==> config.mk <==
export PLATFORM = ihp-sg13g2
export DESIGN_NAME = seq_gen_prescaled
export DESIGN_NICKNAME = d
export VERILOG_FILES = /design/src/rtl/seq_gen_pkg.sv /design/src/rtl/seq_prescaler.sv /design/src/rtl/seq_gen_prescaled.sv
export SDC_FILE = /design/constraint.sdc
export NUM_CORES = 1
export LEC_CHECK = 0
export BUFFER_PORTS_ARGS = -buffer_cell sg13g2_buf_4
export CAP_MARGIN = 20
export CORE_ASPECT_RATIO = 1.4
export CORE_MARGIN = 20
export CORE_UTILIZATION = 52
export DETAILED_ROUTE_END_ITERATION = 8
export GPL_TIMING_DRIVEN = 0
export PLACE_DENSITY = 0.85
export SLEW_MARGIN = 15
export SYNTH_ARGS = -nofsm -noshare
export SYNTH_HDL_FRONTEND = slang
export SYNTH_SLANG_ARGS = --single-unit
==> constraint.sdc <==
create_clock -name clk -period 1.35 [get_ports clk]
set_input_delay 0.2025 -clock clk [delete_from_list [all_inputs] [get_ports clk]]
set_output_delay 0.2025 -clock clk [all_outputs]
set_load 0.02 [all_outputs]
==> src/rtl/seq_gen_pkg.sv <==
// ============================================================================
//  Module      : seq_gen_pkg
//  Description : Mode encoding and shared constants for the prescaled
//                sequence generator.
//  Revision    : 1.0 - initial release
// ============================================================================
`default_nettype none

package seq_gen_pkg;

  typedef enum logic [1:0] {
    MODE_UP      = 2'b00,
    MODE_DOWN    = 2'b01,
    MODE_GRAY    = 2'b10,
    MODE_JOHNSON = 2'b11
  } mode_e;

  // Divider value the legacy board used for a visible blink rate.
  localparam int unsigned DIV_DEFAULT = 25000;

endpackage : seq_gen_pkg

`default_nettype wire

==> src/rtl/seq_prescaler.sv <==
// ============================================================================
//  Module      : seq_prescaler
//  Description : Programmable clock-enable divider emitting a one-cycle step.
//  Revision    : 1.0 - initial release
// ============================================================================
`default_nettype none

module seq_prescaler #(
  parameter int DIV_W = 15
) (
  input  logic             clk,
  input  logic             reset,
  input  logic             en_i,
  input  logic             clear_i,
  input  logic [DIV_W-1:0] div_val_i,
  output logic             step_o
);

  logic [DIV_W-1:0] cnt_q;
  logic [DIV_W-1:0] cnt_d;
  logic             w_due;

  // Using >= rather than == lets a lowered div_val take effect immediately.
  assign w_due  = (cnt_q >= div_val_i);
  assign step_o = en_i & w_due & ~clear_i;

  always_comb begin
    cnt_d = cnt_q;
    if (clear_i) begin
      cnt_d = '0;
    end else if (en_i) begin
      cnt_d = w_due ? '0 : cnt_q + 1'b1;
    end
  end

  always_ff @(posedge clk or posedge reset) begin
    if (reset) begin
      cnt_q <= '0;
    end else begin
      cnt_q <= cnt_d;
    end
  end

endmodule : seq_prescaler

`default_nettype wire

==> src/rtl/seq_gen_prescaled.sv <==
// ============================================================================
//  Module      : seq_gen_prescaled
//  Description : Prescaled binary/Gray/Johnson sequence generator with load.
//  Revision    : 1.0 - initial release
// ============================================================================
`default_nettype none

module seq_gen_prescaled
  import seq_gen_pkg::*;
#(
  parameter int WIDTH = 3,
  parameter int DIV_W = 15
) (
  input  logic             clk,
  input  logic             reset,
  input  logic             en,
  input  logic [DIV_W-1:0] div_val,
  input  logic [1:0]       mode,
  input  logic             load,
  input  logic [WIDTH-1:0] load_val,
  output logic [WIDTH-1:0] q,
  output logic             tick,
  output logic             wrap,
  output logic             clk_slow
);

  localparam logic [WIDTH-1:0] c_ALL_ONES  = '1;
  localparam logic [WIDTH-1:0] c_JOHN_LAST = {1'b1, {(WIDTH-1){1'b0}}};

  mode_e            w_mode;
  logic [1:0]       mode_q;
  logic             w_mode_chg;
  logic             w_step;
  logic [WIDTH-1:0] w_b_inc;

  logic [WIDTH-1:0] q_q, q_d;
  logic [WIDTH-1:0] b_q, b_d;
  logic             tick_q, tick_d;
  logic             wrap_q, wrap_d;
  logic             slow_q, slow_d;

  assign w_mode     = mode_e'(mode);
  assign w_mode_chg = (mode != mode_q);
  assign w_b_inc    = b_q + 1'b1;

  seq_prescaler #(
    .DIV_W(DIV_W)
  ) u_prescaler (
    .clk      (clk),
    .reset    (reset),
    .en_i     (en),
    .clear_i  (load | w_mode_chg),
    .div_val_i(div_val),
    .step_o   (w_step)
  );

  // Priority: load, then mode-change zeroing, then a prescaler step.
  always_comb begin
    q_d    = q_q;
    b_d    = b_q;
    tick_d = 1'b0;
    wrap_d = 1'b0;
    slow_d = slow_q;
    if (load) begin
      b_d = load_val;
      case (w_mode)
        MODE_GRAY:    q_d = load_val ^ (load_val >> 1);
        MODE_JOHNSON: q_d = '0;
        default:      q_d = load_val;
      endcase
    end else if (w_mode_chg) begin
      q_d = '0;
      b_d = '0;
    end else if (w_step) begin
      tick_d = 1'b1;
      slow_d = ~slow_q;
      case (w_mode)
        MODE_UP: begin
          q_d    = q_q + 1'b1;
          wrap_d = (q_q == c_ALL_ONES);
        end
        MODE_DOWN: begin
          q_d    = q_q - 1'b1;
          wrap_d = (q_q == '0);
        end
        MODE_GRAY: begin
          b_d    = w_b_inc;
          q_d    = w_b_inc ^ (w_b_inc >> 1);
          wrap_d = (b_q == c_ALL_ONES);
        end
        default: begin
          q_d    = {q_q[WIDTH-2:0], ~q_q[WIDTH-1]};
          wrap_d = (q_q == c_JOHN_LAST);
        end
      endcase
    end
  end

  always_ff @(posedge clk or posedge reset) begin
    if (reset) begin
      q_q    <= '0;
      b_q    <= '0;
      mode_q <= 2'b00;
      tick_q <= 1'b0;
      wrap_q <= 1'b0;
      slow_q <= 1'b1;
    end else begin
      q_q    <= q_d;
      b_q    <= b_d;
      mode_q <= mode;
      tick_q <= tick_d;
      wrap_q <= wrap_d;
      slow_q <= slow_d;
    end
  end

  assign q        = q_q;
  assign tick     = tick_q;
  assign wrap     = wrap_q;
  assign clk_slow = slow_q;

endmodule : seq_gen_prescaled

`default_nettype wire
==> flow_summary.ini, run 1 <==
[detailed_routing]
postRouteAntennaNets = 0
drtIter0Drc = 151
wl_metal3_mm = 2.66
wl_metal2_mm = 4.35
vias = 2018
avgViaCountPerCell = 6.25
wl_metal4_um = 359
post_drt_wl_per_cell_um = 22.8
drt-total-wl_mm = 7.38
route.detailed.drc = 0
firstDrtPassIters = 4

[logic_synthesis]
yosysTopAreaCellShare_pct = 38.0
ys_top_cells_by_count = 26 x dfrbpq_1, 26 x o21ai_1, 21 x inv_1, 21 x nand2_1, 21 x nor2_1
syn-instance-count = 244
synth_flop_cell = dfrbpq_1
ys_types = 29
yosysWarnings = 1
synth-seq-area-share_pct = 38.0
synth_area_per_cell_um2 = 13.7
synth_nets = 268
synth_area_um2 = 3350
yosysTopAreaCell = dfrbpq_1
ys_ff_latch = 26
synth_area_leaders = dfrbpq_1 38%, o21ai_1 7.0%, xor2_1 5.2%

[worst_hold_path]
min_to = mode_q[0]
min_from = mode[0]
min_path_cells = 1
hold_path.class = in2reg

[cells_and_area]
drive_above_1_share_pct = 24.8
nNetsFinal = 347
n_antenna_cell = 0
fillers = 310
design_area_um2 = 4360
flow.area_growth_from_synthesis_pct = 30.1

[floorplan]
core_region_area_um2 = 6100
die_h_um = 135
die_w_um = 108
tapCellCount = 0
io_pins = 30
dieArea_um2 = 14600
row_count = 24
initial_utilization_pct = 54.9

[sta]
fanout_violations = 0
postLayoutSetupSlackWorst_ns = -0.125
final.setup_skew_ns = 0.00316
period_share_pct = 109
hold_viol = 0
relSlewSlack_pct = 90.6
max_clock_freq_mhz = 678
rsz0062_at_grt = true
min_period_ns = 1.47
slew_viol_final = 0
worstMarginPinSlew_ns = 0.235
final-setup-viol-count = 22

[global_route]
overflow = 0
grt_pass1_vias = 1812
grt_pass1_wl_mm = 10.9
track_usage_pct = 6.73
grt_max_degree = 9
antenna_found_initial = 0

[critical_path]
cp-end-kind = flip-flop
startpoint_type = flip-flop
critical_path_buf_inv_count = 4
path_max_fanout = 3
reg2reg_setup_slack_ns = -0.12
worstPathArrival_ns = 1.53
critical_path.max_stage_delay_ns = 0.20
r2r_cells = 11
path_delay_family = buffers and inverters
cpMaxStageDelayCell = dfrbpq_2
worstPathCellList = xor2_1 > nor4_2 > buf_1 > buf_1 > o21ai_1 > nand2_2 > buf_2 > buf_2 > or2_2 > a21oi_2 > a221oi_1
r2r-start = u_prescaler.cnt_q[12]
criticalPathCategory = reg2reg
worstReg2RegEnd = q[2]
required_ns = 1.41

[clocking]
clk_pin_slew_ns = 0.05
cts_sinks = 26
worstSkewPairLatency_ns = 0.20
cts_root_buf = buf_4
cts-htree-levels = 2
cts_tree = built
cts_buffers = 5
clock_path_buffers = 2

[place]
portBuffers = 28
postPlaceCellArea_um2 = 3840
globalplace.congestion = 0.489
dp_worst_setup_slack_ns = -0.287
dpl.hpwl_mm = 5.18

[power_and_ir_drop]
total_power_mw = 1.62
powerDensity_nw_per_um2 = 371
vdd_drop_max_v = 0.00978
p_leak_nw = 134

[run_status]
outcome = finished, violations left
violations = setup timing

[job]
cap_violations = 0
[cell families after synthesis]
logic type,share of synthesized area (%)
buf+inv,5.15
flops,38.0
xor+xnor,8.23
compound gates,15.9
simple gates,31.5
mux,1.14
[where the power goes]
| part | total (mW) | switching [mW] | internal, mW |
|---|---|---|---|
| Combinational | 0.231 | 0.123 | 0.108 |
| Clock | 0.308 | 0.167 | 0.142 |
| Sequential | 1.08 | 0.0191 | 1.06 |
[routing by layer]
layer / global-route usage [%] / share of wire (%) / vias to the layer above
Metal2: 19.3 / 59 / 911
Metal5: 0 / 0 / -
Metal1: - / - / 1024
Metal4: 0.0333 / 4.9 / 0
Metal3: 8.78 / 36 / 83
[metrics by stage]
step	hold WS [ns]	util (%)	TNS [ns]	cells
after CTS	0.0898	68.0	-0.306	311
after detailed placement	0.300	62.9	-4.03	283
after global placement	0.297	61.6	-1.67	272
after floorplan	0.235	-	0	244
final	0.0945	71.5	-0.927	323
after global routing	0.0815	71.5	-2.84	323
[what timing repair did]
action | CTS | global route
setup endpoints to repair | 23 | 24
gates resized for setup | 20 | 22
pin swaps | 19 | 25
hold buffers | 0 | 0
setup buffers | 23 | 13
[area by class of cell]
| cell class | instances | area (um2) | area share [%] |
|---|---|---|---|
| Clock buffer | 5 | 72.6 | 1.67 |
| Clock inverter | 2 | 10.9 | 0.250 |
| Buffer | 7 | 68.9 | 1.58 |
| Inverter | 21 | 114 | 2.62 |
| Timing Repair Buffer | 72 | 809 | 18.6 |
| Sequential cell | 26 | 1290 | 29.7 |
| Multi-Input combinational cell | 190 | 1990 | 45.6 |
[layout by cell type, fill, tap and decap left out, types with 6 or more instances in the layout]
| cell | netlist | routed |
|---|---|---|
| nand2b_1 | 10 | 10 |
| inv_1 | 21 | 23 |
| nor3_1 | 11 | 9 |
| buf_1 | 6 | 39 |
| buf_2 | 0 | 8 |
| dfrbpq_2 | 0 | 11 |
| buf_4 | 1 | 33 |
| nor2_2 | 2 | 11 |
| a221oi_1 | 7 | 7 |
| dfrbpq_1 | 26 | 15 |
| nor2b_1 | 13 | 11 |
| a21oi_1 | 13 | 12 |
| nor2_1 | 21 | 12 |
| xor2_1 | 12 | 12 |
| nand3_1 | 10 | 10 |
| nand2_1 | 21 | 20 |
| a22oi_1 | 6 | 6 |
| xnor2_1 | 7 | 7 |
| o21ai_1 | 26 | 26 |
[flip-flops by register name, summed over array words and instances (netlist names)]
register and count:
mode_q 2, clk_slow 1, q 3, wrap 1
tick 1, u_prescaler.cnt_q 15, b_q 3
[worst max-delay path by stage]
stage                                 endpoint             startpoint  depth (start not counted)
after CTS                               b_q[2]  u_prescaler.cnt_q[13]                          9
after detailed placement  u_prescaler.cnt_q[1]            div_val[11]                         11
after floorplan                         b_q[2]   u_prescaler.cnt_q[9]                          7
after global placement                  b_q[2]            div_val[14]                          8
final                                     q[2]  u_prescaler.cnt_q[12]                         11
after global routing                    b_q[2]  u_prescaler.cnt_q[12]                         11
Power figures use the tool's default switching activity.
==> inputs of run 2 (changes only) <==
--- a/config.mk
+++ b/config.mk
@@ -12,8 +12,8 @@
 export CORE_UTILIZATION = 52
 export DETAILED_ROUTE_END_ITERATION = 8
 export GPL_TIMING_DRIVEN = 0
-export PLACE_DENSITY = 0.85
-export SLEW_MARGIN = 15
+export PLACE_DENSITY = 0.84
+export SLEW_MARGIN = 10
 export SYNTH_ARGS = -nofsm -noshare
 export SYNTH_HDL_FRONTEND = slang
 export SYNTH_SLANG_ARGS = --single-unit
==> run 2 against run 1 <==
  * Final cell count decreased by 2.5%
  * Maximum frequency grew 3.9%
  * The flow still finishes with violations (setup timing)
  * Via count is 3.0% lower
  * Sequential power hardly changed
  * Global-route usage up 0.19 points
  * Critical endpoint is now u_prescaler.cnt_q[12]
  * Core utilization decreased by 0.42 points
  * Power rose by 0.38%
  * Wire length fell by 1.0%
  * First-iteration DRC count shrank 15%
  * Critical path type unchanged
==> flow_summary.ini, run 2 (synthesis gave the netlist of run 1 again) <==
[cells_and_area]
instances_no_fill = 315
flow.area_growth_from_synthesis_pct = 29.4
multi_input_area_um2 = 2000
most-common-layout-cells = 33 x buf_1, 33 x buf_4, 26 x o21ai_1, 23 x inv_1, 20 x nand2_1
top_register = u_prescaler.cnt_q
n_antenna_cell = 0
nNetsFinal = 339
drive_above_1_share_pct = 24.8
largest_reg_flops = 15
fillers = 280
seqCellArea_um2 = 1290

[clocking]
cts_buffers = 5
clk_pin_slew_ns = 0.05
worstSkewPairLatency_ns = 0.20
cts_tree = built
postCtsHoldBufs = 0
clock_path_buffers = 2
cts-htree-levels = 2
cts_sinks = 26
cts_root_buf = buf_4

[run_status]
outcome = finished, violations left
violations = setup timing

[detailed_routing]
drt-total-wl_mm = 7.30
vias = 1957
route.detailed.drc = 0
drtIter0Drc = 129
firstDrtPassIters = 4
avgViaCountPerCell = 6.21
post_drt_wl_per_cell_um = 23.2
postRouteAntennaNets = 0

[floorplan]
die_w_um = 108
initial_utilization_pct = 54.9
core_region_area_um2 = 6100
row_count = 24
tapCellCount = 0
die_h_um = 135
io_pins = 30
dieArea_um2 = 14600

[sta]
relSlewSlack_pct = 90.6
min_period_ns = 1.42
final.setup_skew_ns = 0.00528
worstMarginPinSlew_ns = 0.236
postLayoutSetupSlackWorst_ns = -0.0688
period_share_pct = 105
fanout_violations = 0
max_clock_freq_mhz = 705
final-setup-viol-count = 20
rsz0062_at_grt = true
slew_viol_final = 0
hold_viol = 0

[critical_path]
worstPathCellList = nand2b_1 > nor2b_1 > nand2_1 > o21ai_1 > nor3_2 > buf_1 > buf_1 > nor4_1 > o21ai_1 > o21ai_1
cpMostUsedCell = o21ai_1
cp-end-kind = flip-flop
cpMaxStageDelayCell = dfrbpq_1
path_max_fanout = 5
required_ns = 1.41
critical_path.max_stage_delay_ns = 0.22
startpoint_type = flip-flop
criticalPathCategory = reg2reg
worstPathArrival_ns = 1.48

[power_and_ir_drop]
total_power_mw = 1.62
powerDensity_nw_per_um2 = 375
p_leak_nw = 140
vdd_drop_max_v = 0.00237

[global_route]
grt_pass1_wl_mm = 11.1
grt_pass1_vias = 1800
grt_max_degree = 9
track_usage_pct = 6.92
antenna_found_initial = 0
overflow = 0

[place]
placedCellCount = 284
dp_worst_setup_slack_ns = -0.289
dpl.hpwl_mm = 5.22
globalplace.congestion = 0.489
portBuffers = 28

[worst_hold_path]
hold_path.class = in2reg

[job]
cap_violations = 0
## run 2: report_power, final
part	switching (mW)	total (mW)	internal, mW
combinational	0.125	0.236	0.111
clock	0.168	0.309	0.142
sequential	0.0199	1.08	1.06
## run 2: area by class of cell
cell class | instances | area share [%]
Timing Repair Buffer | 64 | 17.9
Clock inverter | 2 | 0.251
Buffer | 7 | 1.59
Multi-Input combinational cell | 190 | 46.1
Sequential cell | 26 | 29.8
Clock buffer | 5 | 1.68
Inverter | 21 | 2.64
## run 2: layer usage
metal | vias to the layer above | part of all wire [%] | wire length (um) | global-route usage, %
Metal2 | 870 | 59 | 4280 | 20.3
Metal3 | 77 | 35 | 2580 | 8.72
Metal1 | 1010 | - | - | -
Metal4 | 0 | 6.0 | 438 | 0
Metal5 | - | 0 | 0 | 0
## run 2: worst max-delay path: cells and delay by family, from the launching register on
kind | cells | cell delay, ns
AO/OA/AOI/OAI | 3 | 0.31
buffers and inverters | 2 | 0.17
AND/OR/NAND/NOR | 5 | 0.59
flip-flops | 1 | 0.22
## run 2: worst paths after layout
check / start / endpoint / slack, ns / depth (start not counted)
worst max-delay path: u_prescaler.cnt_q[6] / u_prescaler.cnt_q[12] / -0.07 / 10
worst min-delay path: mode[0] / mode_q[0] / 0.09 / 1
worst max register to register: u_prescaler.cnt_q[6] / u_prescaler.cnt_q[12] / -0.07 / 10
worst min register to register: clk_slow / clk_slow / 0.32 / 2
max in group asynchronous: reset / u_prescaler.cnt_q[4] / 0.74 / 4
min in group asynchronous: reset / u_prescaler.cnt_q[12] / 0.50 / 4
## run 2: through the flow
stage                     hold slack [ns]  instance area, um2  TNS [ns]  util (%)
after global placement              0.297                3760     -1.64      61.6
after floorplan                     0.235                3350         0         -
after CTS                          0.0875                4160    -0.295      68.2
final                              0.0929                4330    -0.453      71.1
after global routing               0.0746                4330     -2.74      71.1
after detailed placement            0.300                3840     -4.21      63.0
## run 2: timing repair
action | in CTS | in global routing
setup buffers | 15 | 9
pin swaps | 19 | 28
endpoints found under the setup margin | 23 | 24
resized for setup | 20 | 22
==> inputs of run 3 (changes only) <==
--- a/config.mk
+++ b/config.mk
@@ -12,6 +12,7 @@
 export CORE_UTILIZATION = 52
 export DETAILED_ROUTE_END_ITERATION = 8
 export GPL_TIMING_DRIVEN = 0
+export MAX_ROUTING_LAYER = Metal4
 export PLACE_DENSITY = 0.84
 export SLEW_MARGIN = 10
 export SYNTH_ARGS = -nofsm -noshare
==> run 3 against run 2 <==
  * The flow still finishes with violations (setup timing)
  * Die area unchanged
  * Sequential power about the same
  * Core utilization decreased by 0.86 points
  * Sequential cell count unchanged
  * Critical path depth is 1 lower
==> flow_summary.ini, run 3 (synthesis gave the netlist of run 1 again) <==
[critical_path]
cp-end-kind = flip-flop
worstPathCellList = nand2b_1 > and2_1 > o21ai_1 > o21ai_1 > nor3_2 > o21ai_1 > buf_2 > a21o_1 > a221oi_1
cpMostUsedCell = o21ai_1
criticalPathCategory = reg2reg
required_ns = 1.41
worstPathArrival_ns = 1.45
path_max_fanout = 5
critical_path.max_stage_delay_ns = 0.24
startpoint_type = flip-flop
cpMaxStageDelayCell = dfrbpq_1

[place]
globalplace.congestion = 0.602
dpl.hpwl_mm = 5.22
portBuffers = 28

[floorplan]
row_count = 24
dieArea_um2 = 14600
tapCellCount = 0
initial_utilization_pct = 54.9
die_h_um = 135
core_region_area_um2 = 6100
die_w_um = 108
io_pins = 30

[sta]
worst_hold_slack_ns = 0.0899
fanout_violations = 0
relSlewSlack_pct = 90.5
max_clock_freq_mhz = 716
timing.setup.tns_ns = -0.372
final.setup_skew_ns = 0.00708
postLayoutSetupSlackWorst_ns = -0.0464
rsz0062_at_grt = true
min_period_ns = 1.40
period_share_pct = 103
slew_viol_final = 0
final-setup-viol-count = 20
worstMarginPinSlew_ns = 0.238
hold_viol = 0

[cells_and_area]
top_register = u_prescaler.cnt_q
n_antenna_cell = 0
layout_commonest_cell = buf_4
most-common-layout-cells = 35 x buf_4, 33 x buf_1, 26 x o21ai_1, 23 x inv_1
nNetsFinal = 339
fillers = 291
seqCellArea_um2 = 1290
multi_input_area_um2 = 1960
largest_reg_flops = 15
flow.area_growth_from_synthesis_pct = 27.8
drive_above_1_share_pct = 21.9

[detailed_routing]
routed.top_layer = Metal4
post_drt_wl_per_cell_um = 22.8
wl_metal3_mm = 2.60
vias = 1912
wl_metal4_um = 399
firstDrtPassIters = 4
drtIter0Drc = 111
route.detailed.drc = 0
drt-total-wl_mm = 7.18
wl_metal2_mm = 4.18
avgViaCountPerCell = 6.07
postRouteAntennaNets = 0

[clocking]
clock_path_buffers = 2
cts_buffers = 5
cts_tree = built
clk_pin_slew_ns = 0.05
worstSkewPairLatency_ns = 0.20
postCtsHoldBufs = 0
cts-htree-levels = 2
cts_sinks = 26
cts_root_buf = buf_4

[global_route]
overflow = 0
grt_pass1_wl_mm = 11.2
grt_pass1_vias = 1807
grt_max_degree = 9
track_usage_pct = 9.56
antenna_found_initial = 0

[run_status]
violations = setup timing
outcome = finished, violations left

[power_and_ir_drop]
powerDensity_nw_per_um2 = 378
p_leak_nw = 141
vdd_drop_max_v = 0.00237
total_power_mw = 1.62

[job]
cap_violations = 0

[worst_hold_path]
hold_path.class = in2reg
==> run 3: cell count changes in the layout (fill, tap and decap cells not counted) <==
| cell | change |
|---|---|
| nor2_1 | +8 |
| a21oi_2 | -1 |
| a21oi_1 | +1 |
| buf_4 | +2 |
| buf_8 | -2 |
| nor2_2 | -8 |
==> run 3: path summary, 6_finish.rpt <==
check	to	cells after the start	from	slack [ns]
min in group asynchronous	u_prescaler.cnt_q[11]	4	reset	0.49
worst max-delay path	b_q[2]	9	u_prescaler.cnt_q[6]	-0.05
worst min register to register	clk_slow	2	clk_slow	0.32
worst max register to register	b_q[2]	9	u_prescaler.cnt_q[6]	-0.05
max in group asynchronous	u_prescaler.cnt_q[10]	4	reset	0.75
worst min-delay path	mode_q[0]	1	mode[0]	0.09
==> run 3: stage by stage <==
step / utilization [%] / std cells / instance area, um2 / worst slack, ns
final: 70.2 / 315 / 4280 / -0.0464
after global routing: 70.2 / 315 / 4280 / -0.139
after CTS: 68.2 / 306 / 4160 / -0.0547
after detailed placement: 63.0 / 284 / 3840 / -0.289
after global placement: 61.6 / 272 / 3760 / -0.140
after floorplan: - / 244 / 3350 / 0.0923
==> run 3: critical path: cells and delay by family, from the launching register on <==
kind	cells	cell delay [ns]
simple gates	3	0.40
buf+inv	1	0.11
flops	1	0.24
compound gates	5	0.52
==> run 3: report_power, final <==
| group | switching (mW) | internal, mW |
|---|---|---|
| sequential | 0.0194 | 1.06 |
| combinational | 0.122 | 0.106 |
| clock | 0.170 | 0.142 |
| total | 0.312 | 1.31 |
==> run 3: what timing repair did <==
action | in CTS | in global routing
hold endpoints to repair | 0 | 0
pin swaps | 19 | 16
setup endpoints to repair | 23 | 24
resized for setup | 20 | 10
setup buffers | 15 | 9
==> run 3: area by class of cell <==
type                            instances  share of cell area (%)
Multi-Input combinational cell        190                    45.9
Sequential cell                        26                    30.2
Timing Repair Buffer                   64                    17.7
Inverter                               21                    2.67
Clock buffer                            5                    1.70
Buffer                                  7                    1.61
Clock inverter                          2                   0.254
==> run 3: metal layers <==
metal	vias up	global-route usage, %
Metal5	-	-
Metal4	0	0
Metal3	66	8.70
Metal2	836	20.2
Metal1	1010	-
